--- config.mk ---
export PLATFORM = ihp-sg13g2
export DESIGN_NAME = vai_initiator
export DESIGN_NICKNAME = d
export VERILOG_FILES = /design/src/rtl/vai_pkg.sv /design/src/rtl/vai_initiator.sv
export SDC_FILE = /design/constraint.sdc
export NUM_CORES = 1
export LEC_CHECK = 0
export ABC_AREA = 1
export BUFFER_PORTS_ARGS = -buffer_cell sg13g2_buf_2
export CELL_PAD_IN_SITES_DETAIL_PLACEMENT = 1
export CELL_PAD_IN_SITES_GLOBAL_PLACEMENT = 1
export CORE_ASPECT_RATIO = 2
export CORE_MARGIN = 17
export CORE_UTILIZATION = 43
export DETAILED_ROUTE_END_ITERATION = 8
export PLACE_DENSITY_LB_ADDON = 0.15
export SKIP_LAST_GASP = 1
export SLEW_MARGIN = 20
export SYNTH_ARGS = -nofsm -noshare
export SYNTH_HDL_FRONTEND = slang
export SYNTH_SLANG_ARGS = --single-unit
--- constraint.sdc ---
create_clock -name Clk_i -period 1.4 [get_ports Clk_i]
set_input_delay 0.21 -clock Clk_i [delete_from_list [all_inputs] [get_ports Clk_i]]
set_output_delay 0.21 -clock Clk_i [all_outputs]
set_load 0.02 [all_outputs]
--- src/rtl/vai_pkg.sv ---
// rtl/vai_pkg.sv - shared constants, state encoding and header helper for the VAI initiator
package vai_pkg;

    localparam int HDR_OP_W   = 4;
    localparam int HDR_ADDR_W = 4;
    localparam int DATA_W     = 8;

    localparam logic [HDR_OP_W-1:0] OP_READ  = 4'h0;
    localparam logic [HDR_OP_W-1:0] OP_WRITE = 4'h1;

    typedef enum logic [2:0] {
        ST_IDLE    = 3'd0,
        ST_TX_HDR  = 3'd1,
        ST_TX_DATA = 3'd2,
        ST_RX_HDR  = 3'd3,
        ST_RX_DATA = 3'd4,
        ST_RX_TRL  = 3'd5,
        ST_RSP     = 3'd6
    } vai_state_e;

    // Header layout: address in the upper nibble, opcode in the lower nibble.
    function automatic logic [DATA_W-1:0] make_header(input logic write,
                                                      input logic [HDR_ADDR_W-1:0] addr);
        return {addr, (write ? OP_WRITE : OP_READ)};
    endfunction

endpackage

--- src/rtl/vai_initiator.sv ---
// rtl/vai_initiator.sv - single-FSM initiator: command -> request frame -> response frame -> result
//
// Ports:
//   Clk_i, Reset_n_i                      clock, asynchronous active-low reset
//   CmdValid_i/CmdWrite_i/CmdAddr_i/CmdData_i, CmdAccept_o   command in
//   Dout_o/DoutValid_o/DoutStart_o/DoutStop_o, DoutAccept_i  request frame out (registered)
//   Din_i/DinValid_i/DinStart_i/DinStop_i, DinAccept_o       response frame in
//   RspValid_o/RspData_o/RspError_o, RspAccept_i             transaction result out
module vai_initiator
    import vai_pkg::*;
#(
    parameter int unsigned TIMEOUT = 255
) (
    input  logic                  Clk_i,
    input  logic                  Reset_n_i,

    input  logic                  CmdValid_i,
    input  logic                  CmdWrite_i,
    input  logic [HDR_ADDR_W-1:0] CmdAddr_i,
    input  logic [DATA_W-1:0]     CmdData_i,
    output logic                  CmdAccept_o,

    output logic [DATA_W-1:0]     Dout_o,
    output logic                  DoutValid_o,
    output logic                  DoutStart_o,
    output logic                  DoutStop_o,
    input  logic                  DoutAccept_i,

    input  logic [DATA_W-1:0]     Din_i,
    input  logic                  DinValid_i,
    input  logic                  DinStart_i,
    input  logic                  DinStop_i,
    output logic                  DinAccept_o,

    output logic                  RspValid_o,
    output logic [DATA_W-1:0]     RspData_o,
    output logic                  RspError_o,
    input  logic                  RspAccept_i
);

    localparam logic [7:0] TIMEOUT_CNT = 8'(TIMEOUT);

    vai_state_e              state_q, state_d;
    logic                    cmd_write_q, cmd_write_d;
    logic [HDR_ADDR_W-1:0]   cmd_addr_q, cmd_addr_d;
    logic [DATA_W-1:0]       cmd_data_q, cmd_data_d;
    logic                    err_q, err_d;
    logic [DATA_W-1:0]       rdata_q, rdata_d;
    logic [7:0]              idle_cnt_q, idle_cnt_d;

    logic [DATA_W-1:0]       dout_q, dout_d;
    logic                    dout_valid_q, dout_valid_d;
    logic                    dout_start_q, dout_start_d;
    logic                    dout_stop_q, dout_stop_d;

    logic                    in_rx;
    logic [DATA_W-1:0]       sent_hdr;
    logic [DATA_W-1:0]       next_hdr;

    assign in_rx    = (state_q == ST_RX_HDR) || (state_q == ST_RX_DATA) || (state_q == ST_RX_TRL);
    assign sent_hdr = make_header(cmd_write_q, cmd_addr_q);

    always_comb begin
        state_d     = state_q;
        cmd_write_d = cmd_write_q;
        cmd_addr_d  = cmd_addr_q;
        cmd_data_d  = cmd_data_q;
        err_d       = err_q;
        rdata_d     = rdata_q;
        idle_cnt_d  = idle_cnt_q;

        if (in_rx) begin
            idle_cnt_d = DinValid_i ? 8'd0 : idle_cnt_q + 8'd1;
        end

        unique case (state_q)
            ST_IDLE: begin
                if (CmdValid_i) begin
                    cmd_write_d = CmdWrite_i;
                    cmd_addr_d  = CmdAddr_i;
                    cmd_data_d  = CmdData_i;
                    state_d     = ST_TX_HDR;
                end
            end
            ST_TX_HDR: begin
                if (DoutAccept_i) begin
                    state_d = cmd_write_q ? ST_TX_DATA : ST_RX_HDR;
                end
            end
            ST_TX_DATA: begin
                if (DoutAccept_i) begin
                    state_d = ST_RX_HDR;
                end
            end
            ST_RX_HDR: begin
                // Beats before a Start marker are line noise and are dropped.
                if (DinValid_i && DinStart_i) begin
                    if ((Din_i != sent_hdr) || DinStop_i) begin
                        err_d = 1'b1;
                    end
                    state_d = cmd_write_q ? ST_RX_TRL : ST_RX_DATA;
                end
            end
            ST_RX_DATA: begin
                if (DinValid_i) begin
                    rdata_d = Din_i;
                    if (DinStop_i) begin
                        err_d   = 1'b1;
                        state_d = ST_RSP;
                    end else begin
                        state_d = ST_RX_TRL;
                    end
                end
            end
            ST_RX_TRL: begin
                if (DinValid_i) begin
                    if (DinStop_i) begin
                        err_d   = err_q | Din_i[0];
                        state_d = ST_RSP;
                    end else begin
                        err_d = 1'b1;
                    end
                end
            end
            ST_RSP: begin
                if (RspAccept_i) begin
                    err_d   = 1'b0;
                    rdata_d = '0;
                    state_d = ST_IDLE;
                end
            end
            default: begin
                state_d = ST_IDLE;
            end
        endcase

        // A silent responder aborts the transaction with an error result.
        if (in_rx && !DinValid_i && ((idle_cnt_q + 8'd1) == TIMEOUT_CNT)) begin
            err_d   = 1'b1;
            state_d = ST_RSP;
        end

        if (state_d == ST_RSP) begin
            idle_cnt_d = 8'd0;
        end
    end

    // Request outputs are computed from the next state so they appear as
    // flops; while a beat is stalled the next state and command are unchanged,
    // which keeps the beat stable.
    assign next_hdr = make_header(cmd_write_d, cmd_addr_d);

    always_comb begin
        dout_valid_d = 1'b0;
        dout_start_d = 1'b0;
        dout_stop_d  = 1'b0;
        dout_d       = '0;
        if (state_d == ST_TX_HDR) begin
            dout_valid_d = 1'b1;
            dout_start_d = 1'b1;
            dout_stop_d  = !cmd_write_d;
            dout_d       = next_hdr;
        end else if (state_d == ST_TX_DATA) begin
            dout_valid_d = 1'b1;
            dout_stop_d  = 1'b1;
            dout_d       = cmd_data_d;
        end
    end

    always_ff @(posedge Clk_i or negedge Reset_n_i) begin
        if (!Reset_n_i) begin
            state_q      <= ST_IDLE;
            cmd_write_q  <= 1'b0;
            cmd_addr_q   <= '0;
            cmd_data_q   <= '0;
            err_q        <= 1'b0;
            rdata_q      <= '0;
            idle_cnt_q   <= 8'd0;
            dout_q       <= '0;
            dout_valid_q <= 1'b0;
            dout_start_q <= 1'b0;
            dout_stop_q  <= 1'b0;
        end else begin
            state_q      <= state_d;
            cmd_write_q  <= cmd_write_d;
            cmd_addr_q   <= cmd_addr_d;
            cmd_data_q   <= cmd_data_d;
            err_q        <= err_d;
            rdata_q      <= rdata_d;
            idle_cnt_q   <= idle_cnt_d;
            dout_q       <= dout_d;
            dout_valid_q <= dout_valid_d;
            dout_start_q <= dout_start_d;
            dout_stop_q  <= dout_stop_d;
        end
    end

    assign CmdAccept_o = (state_q == ST_IDLE);
    assign DinAccept_o = in_rx;
    assign RspValid_o  = (state_q == ST_RSP);
    assign RspData_o   = rdata_q;
    assign RspError_o  = err_q;
    assign Dout_o      = dout_q;
    assign DoutValid_o = dout_valid_q;
    assign DoutStart_o = dout_start_q;
    assign DoutStop_o  = dout_stop_q;

endmodule

After elaboration in Yosys (flattened, before gate mapping). Cells that the tools add are included.

Register bits: 44. Input port bits: 29. Word-level logic and storage cells: 88.

Add/sub/neg operators: 1. Eq/ne operators: 19. Mux-type cells: 42. Bitwise gates (word level): 1. Reductions and logical operators: 14.

Operators by type and width (number): $mux W8 (9); $mux W3 (9); $pmux W3 S7 (1); $mux W1 (18); $pmux W8 S2 (1); $eq A3 B3 Y1 const B (4); $eq A3 B2 Y1 const B (3); $ne A3 B1 Y1 const B (3); $ne A3 B2 Y1 const B (3); $add A8 B1 Y8 const B (1); $eq A8 B8 Y1 const B (1); $mux W4 (2); $ne A8 B8 Y1 (1); $reduce_and A7 Y1 (1); $eq A3 B1 Y1 const B (2); $reduce_bool A5 Y1 (1); $pmux W1 S4 (1); $reduce_bool A2 Y1 (2); $logic_and A1 B1 Y1 (3); $logic_not A3 Y1 (1); $logic_or A1 B1 Y1 (3); $reduce_and A3 Y1 (1); $logic_not A1 Y1 (2); $mux W2 (1); 3 further kinds (3).

Depth between registers and ports, before layout.
Depth in word-level cells: 9. Gate-level depth with buffers: 13. Mapped depth without buffers: 12.

Worst setup path before layout. Ideal clock, no wire load.

Path type: flip-flop to flip-flop. Start: register state_q[0]. End: register dout_stop_q (netlist: DoutStop_o). Setup time: 0.129 ns. Data arrival time: 1.123 ns. Setup slack: 0.148 ns. Stages on the path, launching flop included: 12. Period minus slack after synthesis: 1.252 ns. Path through: dfrbpq_1 nand3_1 inv_2 nor2_2 nor2_2 nand2_1 nor2_2 nand2_2 o21ai_1 nor2b_2 inv_4 o21ai_1.

Longest elaborated chain between the ends: 9.

RTL lines: from (decl) (RTL line vai_initiator.sv:43) `vai_state_e state_q, state_d;`; from (signal assigned) (RTL line vai_initiator.sv:184) `state_q <= state_d;`; branches (longest 8 deep; another with $pmux W3 S7); $mux W1 (*) (RTL line vai_initiator.sv:158) `if (state_d == ST_TX_HDR) begin`; net dout_stop_d (RTL line vai_initiator.sv:54) `logic dout_stop_q, dout_stop_d;`; to (signal assigned) (RTL line vai_initiator.sv:194) `dout_stop_q <= dout_stop_d;`; to (decl) (RTL line vai_initiator.sv:54).

Mark *: on every way through the listed nets, which the timed path passes. A chain may end at the register's enable or synchronous reset.

Final worst setup path.
Start: register idle_cnt_q[0]. End: register idle_cnt_q[1].

Longest elaborated chain between the ends: 6.

RTL lines: from (decl) (RTL line vai_initiator.sv:49) `logic [7:0] idle_cnt_q, idle_cnt_d;`; from (signal assigned) (RTL line vai_initiator.sv:190) `idle_cnt_q <= idle_cnt_d;`; $add A8 B1 Y8 (*) (RTL line vai_initiator.sv:138) `if (in_rx && !DinValid_i && ((idle_cnt_q + 8'd1) == TIMEOUT_CNT)) begin`; $eq A8 B8 Y1 (*) (RTL line vai_initiator.sv:138); $logic_and A1 B1 Y1 (*) (RTL line vai_initiator.sv:138); $mux W3 (*) (RTL line vai_initiator.sv:138); net state_d[2] (RTL line vai_initiator.sv:43); $eq A3 B3 Y1 (*) (RTL line vai_initiator.sv:143) `if (state_d == ST_RSP) begin`; $mux W8 or $reduce_bool A2 Y1 (tied branches).

The timed path passes the listed nets; every way through them passes the cells marked *. The select of a mux whose other input is x is not followed.

==> results.sh <==
export IMPL_ant_nets=0
export IMPL_hold_class="input pin to register"
export IMPL_cp_common_cell="nand2_2"
export IMPL_p_leak_nw=230.8
export IMPL_p_comb_frac=0.334
export IMPL_syn_cell_area_sq_um=3901
export IMPL_grt_pass1_vias=1988
export IMPL_cap_violations=0
export IMPL_tightest_slew_ns=0.3181
export IMPL_ys_types=26
export IMPL_yosysTopAreaCellShare=0.5526
export IMPL_finClkSkew_ns=0.007588
export IMPL_irDropWorstVdd_mv=9.252
export IMPL_antenna_found_initial=0
export IMPL_crit_path_end_kind="register"
export IMPL_critPathMaxFanout=6
export IMPL_antennaDiodeCount=0
export IMPL_violations="setup timing"
export IMPL_cp_required_ns=1.51
export IMPL_root_buffer="buf_4"
export IMPL_drv_fanout=0
export IMPL_switchingPower_mw=1.304
export IMPL_total_power_mw=4.618
export IMPL_path_clk_slew_ns=0.05
export IMPL_p_int_mw=3.314
export IMPL_p_clk_frac=0.115
export IMPL_first_pass_iters=4
export IMPL_clk_latency_ns=0.23
export IMPL_drive_above_1_share=0.3171
export IMPL_ys_ff_latch=44
export IMPL_arrival_ns=1.56
export IMPL_viasPerCell=5.526
export IMPL_yosys_area_top_type="dfrbpq_1"
export IMPL_synth_area_leaders="dfrbpq_1 55%, nand2_1 8.7%, mux2_1 5.6%, nand3_1 4.9%, inv_1 3.6%"
export IMPL_io_buffers=51
export IMPL_start_kind="register"
export IMPL_clock_path_buffers=2
export IMPL_die_area_sq_um=17100
export IMPL_rsz0062_at_grt="true"
export IMPL_gp_congestion=0.4782
export IMPL_io_pins=52
export IMPL_final_nets=377
export IMPL_die_w_um=101.4
export IMPL_worstSetupPathType="register to register"
export IMPL_swShare=0.2824
export IMPL_final_util=0.5669
export IMPL_area_growth_pct=28.28
export IMPL_synth_cells=233
export IMPL_gr_total_overflow=0
export IMPL_cp_slowest_stage_delay_ns=0.20
export IMPL_finalMaxSlewViolations=0
export IMPL_setup_ws_ns=-0.04957
export IMPL_design_area_sq_um=5004
export IMPL_die_height_um=168.7
export IMPL_setup_viol=10
export IMPL_status="complete, but fails checks"
export IMPL_rows=35
export IMPL_fin_crit_ns=1.450
export IMPL_p_seq_frac=0.551
export IMPL_hold_viol=0
export IMPL_wirelength_um=8799
export IMPL_tapCellCount=0
export IMPL_tritoncts="done"
export IMPL_placed_area_sq_um=4554
export IMPL_grtUsageTotal=0.07617
export IMPL_syn_nets=262
export IMPL_hpwl_um=6743
export IMPL_pre_cts_ws_ns=-0.07433
export IMPL_max_freq_mhz=689.9
export IMPL_post_drt_wl_per_cell_um=25.14
export IMPL_coreArea_sq_um=8827
export IMPL_grt_max_degree=9
export IMPL_dr_first_iter_drc_count=95
export IMPL_htreeDepth=3
export IMPL_seq_area_frac_synth=0.5526
export IMPL_worstPathCellList="nand2_2 > buf_1 > nor3_2 > xnor2_1 > nor2_2 > nand2_2 > buf_2 > nand2_2 > nand2_2 > buf_4 > nand3_1 > nand2_1"
export IMPL_fin_crit_sh=1.035
export IMPL_synth_area_per_cell_sq_um=16.74
export IMPL_slew_headroom=0.8731
export IMPL_start_util=0.4419
export IMPL_power_density_nw_per_um2=922.9
export IMPL_vias=1934
export IMPL_route_detailed_drc=0
export IMPL_clock_sinks=44
export IMPL_cts_buffers=9
export IMPL_yosysWarnings=1
export IMPL_grt_first_pass_wirelength_um=13900
export IMPL_slowest_stage="dfrbpq_2"
layout by cell type (no fill, tap or decap), types with 3 or more instances in the layout:
cell type and n:
a21oi_1 12, buf_1 42, buf_2 62, buf_4 10, dfrbpq_1 38, dfrbpq_2 6
inv_1 30, mux2_1 12, nand2_1 38, nand2_2 16, nand3_1 21, nor2_1 13
nor2_2 5, nor2b_2 4, nor3_1 3, nor3_2 3, o21ai_1 12, xnor2_1 7
cell usage after synthesis (all sizes together):
master	count
nand2	54
dfrbpq	44
inv	29
nand3	21
nor2	18
a21oi	12
mux2	12
o21ai	12
xnor2	7
nor3	6
nor2b	5
buf	3
nand2b	2
nand4	2
xor2	2
a221oi	1
and2	1
nand3b	1
nor4	1
logic make-up (layout without fill, tap and decap cells):
group	count (synthesis)	after routing	synth area share
xor+xnor	9	9	0.03349
flops	44	44	0.5526
buf+inv	32	149	0.05116
compound gates	25	25	0.05953
mux	12	12	0.05581
simple gates	111	111	0.2474
critical path, delay by kind of cell (launching register included):
kind	cells	cell delay, ns
buf+inv	3	0.30
simple gates	8	0.65
xor+xnor	1	0.19
flops	1	0.20
state kept, by name, indices dropped and copies added, names as in the netlist:
name	count
RspError_o	1
DoutValid_o	1
state_q	3
DoutStart_o	1
cmd_addr_q	4
cmd_data_q	8
cmd_write_q	1
RspData_o	8
idle_cnt_q	8
DoutStop_o	1
Dout_o	8
through the flow:
step | hold WS [ns] | cells | setup TNS, ns
after floorplan | 0.2799 | 233 | 0
after global placement | 0.2793 | 308 | -0.2219
after detailed placement | 0.2868 | 308 | -1.035
after CTS | 0.1607 | 339 | 0
after global routing | 0.1526 | 350 | -2.445
final | 0.1669 | 350 | -0.2723
power by group through the flow:
stage / clock network [mW] / registers (mW) / logic [mW]
floorplan: 0 / 2.65 / 0.756
global placement: 0 / 2.56 / 1.36
detailed placement: 0 / 2.57 / 1.38
CTS: 0.546 / 2.55 / 1.45
global route: 0.592 / 2.58 / 1.71
finish: 0.533 / 2.55 / 1.54
cell type report:
| type | count | area, sq um |
|---|---|---|
| timing repair buffer | 107 | 929.0 |
| inverter | 29 | 177.8 |
| multi-input combinational | 157 | 1579 |
| fill | 621 | 3823 |
| sequential | 44 | 2166 |
| clock buffer | 9 | 130.6 |
| clock inverter | 4 | 21.77 |
path summary, 6_finish.rpt:
check                      cells past startpoint           from             to  slack [ns]
setup / recovery                              12  idle_cnt_q[0]  idle_cnt_q[1]       -0.05
hold / removal                                 3       Din_i[7]   RspData_o[7]        0.17
setup reg to reg                              12  idle_cnt_q[0]  idle_cnt_q[1]       -0.05
hold reg to reg                                2   RspData_o[6]   RspData_o[6]        0.30
max in group asynchronous                      3      Reset_n_i     RspError_o        0.80
min in group asynchronous                      1      Reset_n_i      Dout_o[0]        0.22
per-layer routing:
metal / GRT usage / share of wire / wire [um] / vias to the layer above
Metal4: 0 / 0.039 / 347 / 0
Metal1: - / - / - / 1024
Metal2: 0.2471 / 0.65 / 5703 / 868
Metal5: 0 / 0 / 0 / -
Metal3: 0.08297 / 0.31 / 2748 / 42
repair_timing:
action,CTS,global route
pin swaps,3,11
resized for setup,4,18
endpoints found under the setup margin,17,19
setup buffers,18,12
hold buffers,0,0
cloned,0,0
Note: power is estimated with default switching activity, not from simulation.
